## src/rtl/pwm_ciclo_trabajo_multicanal.sv

```systemverilog
// Multi-channel PWM generator with a shared prescaler and shadowed per-channel duty registers.
// Duty steps come from button press edges gated by chip_select; active duties reload only at wrap.
module pwm_ciclo_trabajo_multicanal #(
  parameter int unsigned N_CH      = 4,
  parameter int unsigned DUTY_W    = 4,
  parameter int unsigned PRESC_DIV = 2,
  parameter int unsigned STEP      = 1,
  parameter int unsigned DUTY_RST  = 8
) (
  input  logic                     clk_100MHz,
  input  logic                     rst,
  input  logic                     up,
  input  logic                     down,
  input  logic [N_CH-1:0]          chip_select,
  output logic [N_CH-1:0]          signal_out,
  output logic [N_CH*DUTY_W-1:0]   ciclo_actual,
  output logic                     period_start
);

  localparam int unsigned PRESC_W = (PRESC_DIV > 1) ? $clog2(PRESC_DIV) : 1;
  localparam logic [PRESC_W-1:0]       PrescLast = PRESC_W'(PRESC_DIV - 1);
  localparam logic [DUTY_W-1:0]        DutyMax   = {DUTY_W{1'b1}};
  localparam logic [DUTY_W-1:0]        CntLast   = DUTY_W'((2 ** DUTY_W) - 2);
  localparam logic [DUTY_W-1:0]        DutyRst   = DUTY_W'(DUTY_RST);
  localparam logic [DUTY_W:0]          StepU     = (DUTY_W + 1)'(STEP);
  localparam logic signed [DUTY_W+1:0] StepS     = $signed((DUTY_W + 2)'(STEP));

  logic [PRESC_W-1:0]             presc_q, presc_d;
  logic [DUTY_W-1:0]              cnt_q, cnt_d;
  logic [N_CH-1:0][DUTY_W-1:0]    shadow_q, shadow_d;
  logic [N_CH-1:0][DUTY_W-1:0]    active_q, active_d;
  logic [N_CH-1:0]                signal_out_q, signal_out_d;
  logic                           period_start_q, period_start_d;
  logic                           up_q, up_d;
  logic                           down_q, down_d;

  logic                           tick;
  logic                           wrap;
  logic                           press_up;
  logic                           press_dn;
  logic [N_CH-1:0][DUTY_W:0]      up_sum;
  logic signed [N_CH-1:0][DUTY_W+1:0] dn_diff;

  always_comb begin
    tick           = (presc_q == PrescLast);
    wrap           = tick && (cnt_q == CntLast);
    presc_d        = tick ? '0 : presc_q + 1'b1;
    cnt_d          = cnt_q;
    if (tick) begin
      cnt_d = wrap ? '0 : cnt_q + 1'b1;
    end
    period_start_d = wrap;
    up_d           = up;
    down_d         = down;
    press_up       = up & ~up_q;
    press_dn       = down & ~down_q;

    for (int i = 0; i < N_CH; i++) begin
      // Active duty samples the shadow before any press in this same cycle lands.
      active_d[i]     = wrap ? shadow_q[i] : active_q[i];
      signal_out_d[i] = (cnt_q < active_q[i]);
      up_sum[i]       = {1'b0, shadow_q[i]} + StepU;
      dn_diff[i]      = $signed({2'b00, shadow_q[i]}) - StepS;
      shadow_d[i]     = shadow_q[i];
      if (chip_select[i] && press_up && !press_dn) begin
        shadow_d[i] = (up_sum[i] > {1'b0, DutyMax}) ? DutyMax : up_sum[i][DUTY_W-1:0];
      end else if (chip_select[i] && press_dn && !press_up) begin
        shadow_d[i] = dn_diff[i][DUTY_W+1] ? '0 : dn_diff[i][DUTY_W-1:0];
      end
    end
  end

  always_ff @(posedge clk_100MHz) begin
    if (!rst) begin
      presc_q        <= '0;
      cnt_q          <= '0;
      shadow_q       <= {N_CH{DutyRst}};
      active_q       <= {N_CH{DutyRst}};
      signal_out_q   <= '0;
      period_start_q <= 1'b0;
      // Edge registers start high so a level held through reset is not a press.
      up_q           <= 1'b1;
      down_q         <= 1'b1;
    end else begin
      presc_q        <= presc_d;
      cnt_q          <= cnt_d;
      shadow_q       <= shadow_d;
      active_q       <= active_d;
      signal_out_q   <= signal_out_d;
      period_start_q <= period_start_d;
      up_q           <= up_d;
      down_q         <= down_d;
    end
  end

  assign signal_out   = signal_out_q;
  assign ciclo_actual = shadow_q;
  assign period_start = period_start_q;

endmodule

```

## config.mk

```make
export PLATFORM = ihp-sg13g2
export DESIGN_NAME = pwm_ciclo_trabajo_multicanal
export DESIGN_NICKNAME = d
export VERILOG_FILES = /design/src/rtl/pwm_ciclo_trabajo_multicanal.sv
export SDC_FILE = /design/constraint.sdc
export NUM_CORES = 1
export LEC_CHECK = 0
export ABC_AREA = 0
export BUFFER_PORTS_ARGS = -buffer_cell sg13g2_buf_4
export CAP_MARGIN = 40
export CELL_PAD_IN_SITES_DETAIL_PLACEMENT = 0
export CELL_PAD_IN_SITES_GLOBAL_PLACEMENT = 1
export CORE_MARGIN = 20
export CORE_UTILIZATION = 43
export CTS_BUF_LIST = sg13g2_buf_8
export CTS_CLUSTER_DIAMETER = 40
export DETAILED_ROUTE_END_ITERATION = 16
export PLACE_DENSITY_LB_ADDON = 0.1
export SYNTH_ARGS = -nofsm -noshare
export SYNTH_HDL_FRONTEND = slang
export SYNTH_SLANG_ARGS = --single-unit
export TNS_END_PERCENT = 20
```

## constraint.sdc

```tcl
create_clock -name clk_100MHz -period 1 [get_ports clk_100MHz]
set_input_delay 0.25 -clock clk_100MHz [delete_from_list [all_inputs] [get_ports clk_100MHz]]
set_output_delay 0.25 -clock clk_100MHz [all_outputs]
set_load 0.03 [all_outputs]
```

**Yosys cells after proc, flatten, opt, wreduce, memory -nomap -nowiden**

Cells that the tools add are included.
Widths: inputs -> output; s select.

- Register bits after elaboration: 44
- Latch bits: 0
- Memory bits (writable): 0
- Memory bits (read-only): 0
- Bits of input ports: 8
- Logic and storage cells: 79
- Memories: 0

- Add/sub/neg operators: 10
- $mul: 0
- Div/mod/pow operators: 0
- Magnitude comparators: 8
- Equality and inequality tests: 1
- Shift-type cells: 0
- Mux-type cells: 17
- Bitwise gates (word level): 5
- Reduce and logical (&&, ||, !) cells: 24

Operators with widths:

| cell | number |
|---|---|
| $mux 4 | 17 |
| $add 4x1->5 const B | 4 |
| $gt 5x4->1 const B | 4 |
| $sub 4x1->5 const B | 4 |
| $logic_and 1x1->1 | 17 |
| $lt 4x4->1 | 4 |
| $reduce_bool 2->1 | 4 |
| $add 4x1->4 const B | 1 |
| $eq 4x4->1 const B | 1 |
| $not 1->1 | 3 |
| $and 1x1->1 | 2 |
| $logic_not 1->1 | 2 |
| $reduce_or 2->1 | 1 |
| $add 1x1->1 const B | 1 |

**Depth between registers and ports, before layout**

Gate-level depths: netlist of run 1.

- Depth in word-level cells: 6
- Gate-level depth with buffers: 6
- Mapped depth without buffers: 5

**Worst setup path after synthesis of run 1**

No wires, ideal clock.

- Path kind: input to register
- Start point: input up
- End point: register shadow_q (netlist bit ciclo_actual[12])
- Setup time: 0.126 ns
- Arrival: 0.898 ns
- Data required time: 0.874 ns
- Setup slack: -0.024 ns
- Cell stages on the path: 5
- Cell sequence: nor2b_2 > xnor2_1 > nand2_1 > or3_1 > a21oi_1

- Cells in the longest elaborated chain, start to end: 4
- Elaborated cells between the ends (all ways): 7
- Those cells by class: mux (1); bitwise (1); reduce/logical (5)

RTL lines:

| element | RTL line | source |
|---|---|---|
| from (decl) | 12 | `input logic up,` |
| $and 1x1->1 * | 55 | `press_up = up & ~up_q;` |
| $logic_and 1x1->1 or $logic_not 1->1 (tied branches) | 65, 67 |  |
| $logic_and 1x1->1 (on tied branches) | 65, 67 |  |
| $mux 4 or $reduce_bool 2->1 (tied branches) | n/a |  |
| to (signal assigned) | 77 | `shadow_q <= {N_CH{DutyRst}};` |
| to (signal assigned) | 87 | `shadow_q <= shadow_d;` |
| to (decl) | 30 | `logic [N_CH-1:0][DUTY_W-1:0] shadow_q, shadow_d;` |

Mark *: on every way between the ends. The rest lies on a longest branch, timed or not.
A chain may end at the register's enable or synchronous reset.

**Final worst setup path of run 1**

- Start point: register down_q
- End point: register shadow_q (netlist bit ciclo_actual[9])

- Cells in the longest elaborated chain, start to end: 5
- Elaborated cells between the ends (all ways): 8
- Those cells by class: mux (1); bitwise (2); reduce/logical (5)

RTL lines:

| element | RTL line | source |
|---|---|---|
| from (decl) | 35 | `logic down_q, down_d;` |
| from (signal assigned) | 92 | `down_q <= down_d;` |
| $not 1->1 * | 56 | `press_dn = down & ~down_q;` |
| $and 1x1->1 * | 56 |  |
| $logic_not 1->1 or $logic_and 1x1->1 (tied branches) | 65, 67 |  |
| $logic_and 1x1->1 (on tied branches) | 65, 67 |  |
| $mux 4 or $reduce_bool 2->1 (tied branches) | n/a |  |

Marks and branches as above.

==> metrics, run 1 <==
status=finished clean; slew margin rel.=91.9%; fin. max-slew vios=0; Hold Startpoint=up; DR pass1 iterations=4; register area share after synthesis=45.6%; Area after DPL=0.00591 mm^2; Via density=5.59; Reg2Reg Setup Slack=0.004 ns; DRT iter0 DRCs=146; wire per inst=19.9 um; Crit path required time=1.05 ns; CTS Sinks=44; Worst setup SP type=flip-flop; VDD IR-drop max=0.0105 V; diode count=0; TNS Setup=0 ns; Critical-path top delay cell=dfrbpq_1; antenna viol nets, final=0; routed vias=2,581; Final Util=59.0%; final setup violation count=0; cts hold-fix bufs=0; CP peak stage delay=0.17 ns; Slew @ Worst Pin=0.202 ns; initial antenna violation count=0; max-fanout violation count=0; Distinct cells, synth=30; PortBufs=28; Initial Util=44.3%; HP Class=input port to flip-flop; RSZ-0062 raised after global routing=true; crit path time final=0.996 ns; WP data arrival=1.04 ns; Syn Area/Cell=14.7 um^2; Seq pwr share=60.0%; register bit total from synthesis=44; synthesized area=0.00473 mm^2; Cell Pwr Density=650 mW/mm^2; CP Cell Sequence=nand2b_2 > buf_1 > nor4_2 > a221oi_1 > a21o_1 > a21oi_1; worst r2r src=down_q; worst skew pair latency=0.17 ns; Die W=145 um; crit path max fanout=6; worst r2r path cells=6; leakage power=305 nW; clk root buf=buf_8; Hold Vio Cnt, Final=0; Clock power frac=27.8%; final wirelength=9200 um; final instance area=0.00630 mm^2; Net Switching=0.000793 W; CTS tree=done; max cap viols=0; DRC viols=0; Area Growth Syn to Fin=33.2%; H-tree depth=3; Fmax=1000 MHz; crit path kind=flip-flop to flip-flop; first-pass GRT wire length=15,300 um; Chip Height=145 um; CTS buffer count=9; Mapped Cells=323; GP Congestion=0.492; Comb power frac=12.2%; Final #Nets=468; vias in the first global route=2,640; layout cell share with drive strength beyond 1=18.4%; n_taps=0; Internal=0.00330 W; clk slew on worst S/H paths=0.03 ns; RR Endpoint=ciclo_actual[9]; Setup Skew=0.00351 ns; die area=0.0210 mm^2; Synth Warn #=1; largest net degree at the start of global routing=9; Hold Path End=up_q; Switching Fraction=19.4%; Core Area=0.0107 mm^2; Worst setup EP type=flip-flop; I/O pin cnt=29; Final Cycle Share=99.6%; CTS Buffer Depth=2; hold path depth=2; Synth Flop Type=dfrbpq_1; FP Rows=27; grt total ovfl=0; GRT Total Usage=6.22%; DPL Wire Length=7080 um
==> metal layers <==
layer	wire length, um	track usage, %
Metal5	0	0
Metal4	260	0
Metal3	3940	9.59
Metal2	5000	16.1
==> critical path: cells and delay by family, from the launching register on <==
kind	cells	cell delay, ns
flip-flops	1	0.17
buffers and inverters	1	0.11
AND/OR/NAND/NOR	2	0.30
AO/OA/AOI/OAI	3	0.29
==> cell families after synthesis <==
logic type             share of synthesized area, %
multiplexers                                   1.53
flip-flops                                     45.6
buffers and inverters                          5.33
XOR/XNOR                                      0.920
AND/OR/NAND/NOR                                26.5
AO/OA/AOI/OAI                                  20.0
other                                         0.153
==> final cells by class <==
| cell class | instances | area [um^2] |
|---|---|---|
| tie | 44 | 319 |
| multi-input combinational | 242 | 2410 |
| inverter | 13 | 70.8 |
| clock buffer | 9 | 212 |
| clock inverter | 4 | 21.8 |
| fill | 597 | 4380 |
| timing repair buffer | 106 | 1110 |
| sequential | 44 | 2160 |
==> how the worst max path moves through the flow <==
stage | startpoint | to | slack (ns)
2_1_floorplan | up | ciclo_actual[12] | -0.01
3_3_place_gp | up | ciclo_actual[8] | -0.16
3_5_place_dp | down | ciclo_actual[8] | -0.16
4_1_cts | up_q | ciclo_actual[14] | -0.006
5_1_grt | down_q | ciclo_actual[9] | -0.09
6_report | down_q | ciclo_actual[9] | 0.004
==> per-stage QoR <==
stage	power (W)	std cells	setup WS, ns	hold WS, ns
after floorplan	0.00275	366	-0.00977	0.283
after global placement	0.00296	448	-0.158	0.297
after detailed placement	0.00296	448	-0.164	0.300
after CTS	0.00412	461	-0.00596	0.225
after global routing	0.00427	462	-0.0903	0.222
final	0.00410	462	0.00450	0.241
==> layout by cell type (no fill, tap or decap), drive strengths merged <==
cell type / netlist / routed
a21oi: 38 / 38
or4: 1 / 1
a22oi: 12 / 12
nand3: 15 / 15
nor3: 13 / 13
nor4: 10 / 10
nand3b: 2 / 2
nand2: 33 / 33
nand2b: 12 / 12
and3: 3 / 3
or2: 3 / 3
dfrbpq: 44 / 44
and4: 2 / 2
mux2: 4 / 4
buf: 23 / 115
nand4: 6 / 6
a221oi: 7 / 7
o21ai: 35 / 35
xnor2: 3 / 3
and2: 6 / 6
or3: 3 / 3
nor2: 18 / 18
inv: 13 / 17
tiehi: 1 / 44
nor2b: 12 / 12
a21o: 4 / 4
==> flip-flops by register name, indices dropped and copies added, names as in the netlist <==
signal        count
down_q            1
period_start      1
ciclo_actual     16
signal_out        4
active_q         16
up_q              1
presc_q           1
cnt_q             4
==> cells in the mapped netlist, types with 2 or more instances <==
library cell	count	area share (%)
a21o_1	4	1.1
a21oi_1	38	7.3
a221oi_1	7	2.1
a22oi_1	12	2.8
and2_1	6	1.2
and3_1	3	0.81
and4_1	2	0.61
buf_1	15	2.3
buf_2	8	1.5
dfrbpq_1	44	46
inv_1	13	1.5
mux2_1	4	1.5
nand2_1	33	5.1
nand2b_1	11	2.1
nand3_1	15	2.9
nand3b_1	2	0.54
nand4_1	6	1.4
nor2_1	17	2.6
nor2b_1	11	2.1
nor3_1	13	2.5
nor4_1	10	2.3
o21ai_1	35	6.7
or2_1	3	0.58
or3_1	3	0.81
xnor2_1	3	0.92
==> repair_timing <==
| action | CTS | global route |
|---|---|---|
| pin swaps | 0 | 10 |
| setup buffers | 0 | 1 |
| setup endpoints to repair | 4 | 33 |
| endpoints found under the hold margin | 0 | 0 |
| resized for setup | 1 | 29 |
==> power by group through the flow <==
stage | sequential (W) | clock [W] | combinational (W)
after CTS | 0.00246 | 0.00118 | 0.000486
after global routing | 0.00247 | 0.00125 | 0.000551
after global placement | 0.00248 | 0 | 0.000482
after floorplan | 0.00252 | 0 | 0.000231
final | 0.00246 | 0.00114 | 0.000500
after detailed placement | 0.00248 | 0 | 0.000484
Power figures use the tool's default switching activity.
==> inputs of run 2 (changes only) <==
--- a/config.mk
+++ b/config.mk
@@ -11,7 +11,7 @@
 export CELL_PAD_IN_SITES_DETAIL_PLACEMENT = 0
 export CELL_PAD_IN_SITES_GLOBAL_PLACEMENT = 1
 export CORE_MARGIN = 20
-export CORE_UTILIZATION = 43
+export CORE_UTILIZATION = 48
 export CTS_BUF_LIST = sg13g2_buf_8
 export CTS_CLUSTER_DIAMETER = 40
 export DETAILED_ROUTE_END_ITERATION = 16
==> constraint.sdc (replaced) <==
create_clock -name clk_100MHz -period 1.22 [get_ports clk_100MHz]
set_input_delay 0.305 -clock clk_100MHz [delete_from_list [all_inputs] [get_ports clk_100MHz]]
set_output_delay 0.305 -clock clk_100MHz [all_outputs]
set_load 0.03 [all_outputs]
==> metrics, run 2 (synthesized netlist as in run 1, its figures left out) <==
DPL Wire Length=6760 um; Final #Nets=439; TNS Setup=0 ns; Initial Util=50.6%; slew margin rel.=89.7%; PortBufs=28; Cell Pwr Density=560 mW/mm^2; max cap viols=0; Worst setup SP type=flip-flop; final wirelength=8690 um; post_cts resized=0; antenna viol nets, final=0; CTS tree=done; fin. max-slew vios=0; H-tree depth=3; clk slew on worst S/H paths=0.03 ns; grt total ovfl=0; Die W=139 um; wire per inst=20.1 um; Worst setup EP type=flip-flop; first-pass GRT wire length=14,400 um; crit path max fanout=4; Core Area=0.00934 mm^2; Via density=5.74; cts hold-fix bufs=0; status=finished clean; Slew @ Worst Pin=0.259 ns; diode count=0; HP Class=input port to flip-flop; Crit path required time=1.27 ns; crit path time final=1.12 ns; CTS buffer count=9; Hold Vio Cnt, Final=0; Setup Skew=0.00237 ns; WP data arrival=1.17 ns; FP Rows=25; RSZ-0062 raised after global routing=false; n_taps=0; CTS Sinks=44; Fmax=892 MHz; routed vias=2,484; final setup violation count=0; crit path kind=flip-flop to flip-flop; layout cell share with drive strength beyond 1=11.3%; hold slack=0.294 ns; Final Cycle Share=91.9%; I/O pin cnt=29; clk root buf=buf_8; most frequent cells in the layout=44 x dfrbpq_1, 44 x tiehi, 40 x buf_1; Area Growth Syn to Fin=24.6%; DRC viols=0; DRT iter0 DRCs=157; largest net degree at the start of global routing=9; DR pass1 iterations=4; GRT Total Usage=6.43%; CTS Buffer Depth=2; GP Congestion=0.486; Reg2Reg Setup Slack=0.1 ns; Chip Height=139 um; VDD IR-drop max=0.00905 V; initial antenna violation count=0; vias in the first global route=2,478; die area=0.0194 mm^2; worst skew pair latency=0.17 ns; leakage power=244 nW; Post-CTS Setup Inserts=0; max-fanout violation count=0
-- run 2: cell count changes in the layout (fill, tap and decap cells not counted), moves of 3 or more --
cell,change
buf_1,-9
buf_2,-13
buf_4,-4
buf_8,-3
nand2_1,+3
nand2_2,-3
nor3_1,+4
nor3_2,-4
nor4_1,+3
nor4_2,-3
-- run 2: power breakdown --
group | switching [W] | total [W] | internal, W
logic | 0.000213 | 0.000363 | 0.000151
registers | 0.0000424 | 0.00202 | 0.00198
clock network | 0.000369 | 0.000920 | 0.000551
total | 0.000624 | 0.00330 | 0.00268
-- run 2: metrics by stage --
stage | instance area (um^2) | util (%) | total power [W] | std cells | setup slack, ns
finish | 5890 | 63.1 | 0.00330 | 433 | 0.0986
global route | 5890 | 63.1 | 0.00342 | 433 | 0.0312
CTS | 5890 | 63.1 | 0.00334 | 433 | 0.117
detailed placement | 5660 | 60.6 | 0.00240 | 420 | -0.0344
global placement | 5660 | 60.6 | 0.00239 | 420 | -0.00355
floorplan | 5040 | - | 0.00225 | 366 | 0.141
-- run 2: path summary, 6_finish.rpt --
kind / start / to / depth (start not counted)
worst max register to register: up_q / ciclo_actual[14] / 6
worst max-delay path: up_q / ciclo_actual[14] / 6
worst min-delay path: rst / ciclo_actual[2] / 3
worst min register to register: active_q[0] / active_q[0] / 2
-- run 2: per-layer routing --
layer   routed length, um  global-route usage (%)  share of wire (%)
Metal4                189                       0                2.2
Metal3               3710                    9.80                 43
Metal5                  0                       0                  0
Metal2               4790                    16.8                 55
-- run 2: worst max-delay path, stage by stage, from the launching register on --
cell	delay (ns)
dfrbpq_1	0.18
nand2b_1	0.15
buf_1	0.11
nor3_1	0.23
and2_1	0.16
o21ai_1	0.08
a21oi_1	0.08
-- run 2: area by class of cell --
class | instances | area, um^2
multi-input combinational | 242 | 2320
inverter | 13 | 70.8
tie | 44 | 319
clock inverter | 4 | 21.8
sequential | 44 | 2160
fill | 499 | 3450
clock buffer | 9 | 212
timing repair buffer | 77 | 798
==> inputs of run 3 (changes only) <==
--- a/config.mk
+++ b/config.mk
@@ -11,7 +11,7 @@
 export CELL_PAD_IN_SITES_DETAIL_PLACEMENT = 0
 export CELL_PAD_IN_SITES_GLOBAL_PLACEMENT = 1
 export CORE_MARGIN = 20
-export CORE_UTILIZATION = 48
+export CORE_UTILIZATION = 45
 export CTS_BUF_LIST = sg13g2_buf_8
 export CTS_CLUSTER_DIAMETER = 40
 export DETAILED_ROUTE_END_ITERATION = 16
==> metrics, run 3 (synthesized netlist as in run 1, its figures left out) <==
crit path kind=flip-flop to flip-flop; Most common cell on crit path=buf_1; cts hold-fix bufs=0; Crit path required time=1.27 ns; status=finished clean; worst r2r src=cnt_q[1]; total power=0.00334 W; Die W=143 um; Initial Util=47.1%; CP startpoint=cnt_q[1]; Via density=5.80; HP Class=input port to flip-flop; post_cts resized=0; Hold Vio Cnt, Final=0; clk slew on worst S/H paths=0.03 ns; most frequent cells in the layout=44 x dfrbpq_1, 44 x tiehi, 40 x buf_1; CTS Buffer Depth=2; max cap viols=0; grt total ovfl=0; CTS tree=done; Core Area=0.0100 mm^2; PortBufs=28; CP peak stage delay=0.19 ns; antenna viol nets, final=0; Final Cycle Share=90.1%; Final #Nets=438; RR Endpoint=active_q[11]; largest net degree at the start of global routing=9; RSZ-0062 raised after global routing=false; worst r2r path cells=6; Switching Fraction=19.6%; first-pass GRT wire length=14,900 um; final instance area=0.00590 mm^2; routed vias=2,506; DR pass1 iterations=4; I/O pin cnt=29; CTS buffer count=9; Worst setup EP type=flip-flop; initial antenna violation count=0; Slew @ Worst Pin=0.255 ns; Fmax=910 MHz; Cell Pwr Density=565 mW/mm^2; slew margin rel.=89.8%; fin. max-slew vios=0; DRC viols=0; worst skew pair latency=0.17 ns; Reg2Reg Setup Slack=0.12 ns; layout cell share with drive strength beyond 1=11.1%; final wirelength=9120 um; Area after DPL=0.00567 mm^2; CTS Sinks=44; GRT Total Usage=6.50%; clk root buf=buf_8; max-fanout violation count=0; n_taps=0; DPL Wire Length=6980 um; crit path time final=1.10 ns; CP Depth=6; Seq pwr share=60.5%; Setup Skew=0.00391 ns; Chip Height=143 um; Net Switching=0.000653 W; vias in the first global route=2,488; DRT iter0 DRCs=199; wire per inst=21.1 um; FP Rows=26; WP data arrival=1.15 ns; crit-path leading delay family=buffers and inverters; die area=0.0203 mm^2; Post-CTS Setup Inserts=0; leakage power=283 nW; CP endpoint=active_q[11]; Crit path buffers/inverters=3; diode count=0; CP Cell Sequence=nand4_1 > buf_1 > buf_1 > buf_1 > o21ai_1 > nand3_1; Critical-path top delay cell=dfrbpq_1; Comb power frac=11.1%; Clock power frac=28.4%; H-tree depth=3; VDD IR-drop max=0.00564 V; Worst setup SP type=flip-flop; Internal=0.00268 W; Area Growth Syn to Fin=24.7%; final setup violation count=0; crit path max fanout=8; GP Congestion=0.485
## run 3: changes by cell type in the layout (fill, tap and decap cells not counted), sizes merged
cell / before / now
buf: 86 / 85
## run 3: stage by stage
step / hold WS [ns] / utilization [%] / std cells / setup WS, ns / setup TNS [ns]
floorplan: 0.283 / - / 366 / 0.141 / 0
global placement: 0.293 / 56.3 / 418 / 0.00582 / 0
detailed placement: 0.298 / 56.4 / 419 / -0.00728 / -0.0174
CTS: 0.290 / 58.7 / 432 / 0.118 / 0
global route: 0.282 / 58.7 / 432 / 0.0157 / 0
finish: 0.297 / 58.7 / 432 / 0.121 / 0
## run 3: how the worst min path moves through the flow
| stage | from | to | slack [ns] | cells past startpoint |
|---|---|---|---|---|
| 2_1_floorplan | active_q[0] | active_q[0] | 0.28 | 2 |
| 5_1_grt | up | up_q | 0.28 | 2 |
| 3_5_place_dp | active_q[0] | active_q[0] | 0.30 | 2 |
| 6_report | up | up_q | 0.30 | 2 |
| 3_3_place_gp | active_q[0] | active_q[0] | 0.29 | 2 |
| 4_1_cts | up | up_q | 0.29 | 2 |
## run 3: layer usage
layer   GRT usage [%]  vias up  wire, um
Metal1              -     1358         -
Metal2           17.0     1095      4970
Metal3           9.86       53      3890
Metal4              0        0       258
Metal5              0        -         0
## run 3: power by group through the flow
stage / combinational (W) / sequential [W] / clock (W)
after floorplan: 0.000190 / 0.00206 / 0
after global placement: 0.000367 / 0.00204 / 0
after detailed placement: 0.000368 / 0.00204 / 0
after CTS: 0.000370 / 0.00202 / 0.000968
after global routing: 0.000409 / 0.00202 / 0.00103
final: 0.000371 / 0.00202 / 0.000947
## run 3: worst register-to-register path, stage delays in order (launching register included)
cell and delay [ns]:
dfrbpq_1 0.19, nand4_1 0.18, buf_1 0.13, buf_1 0.09, buf_1 0.15, o21ai_1 0.14
nand3_1 0.10
## run 3: layout make-up
cell class                      count  area (um^2)
Tie cell                           44          319
Multi-Input combinational cell    242         2320
Fill cell                         584         4150
Clock inverter                      4         21.8
Sequential cell                    44         2160
Timing Repair Buffer               76          804
Inverter                           13         70.8
Clock buffer                        9          212
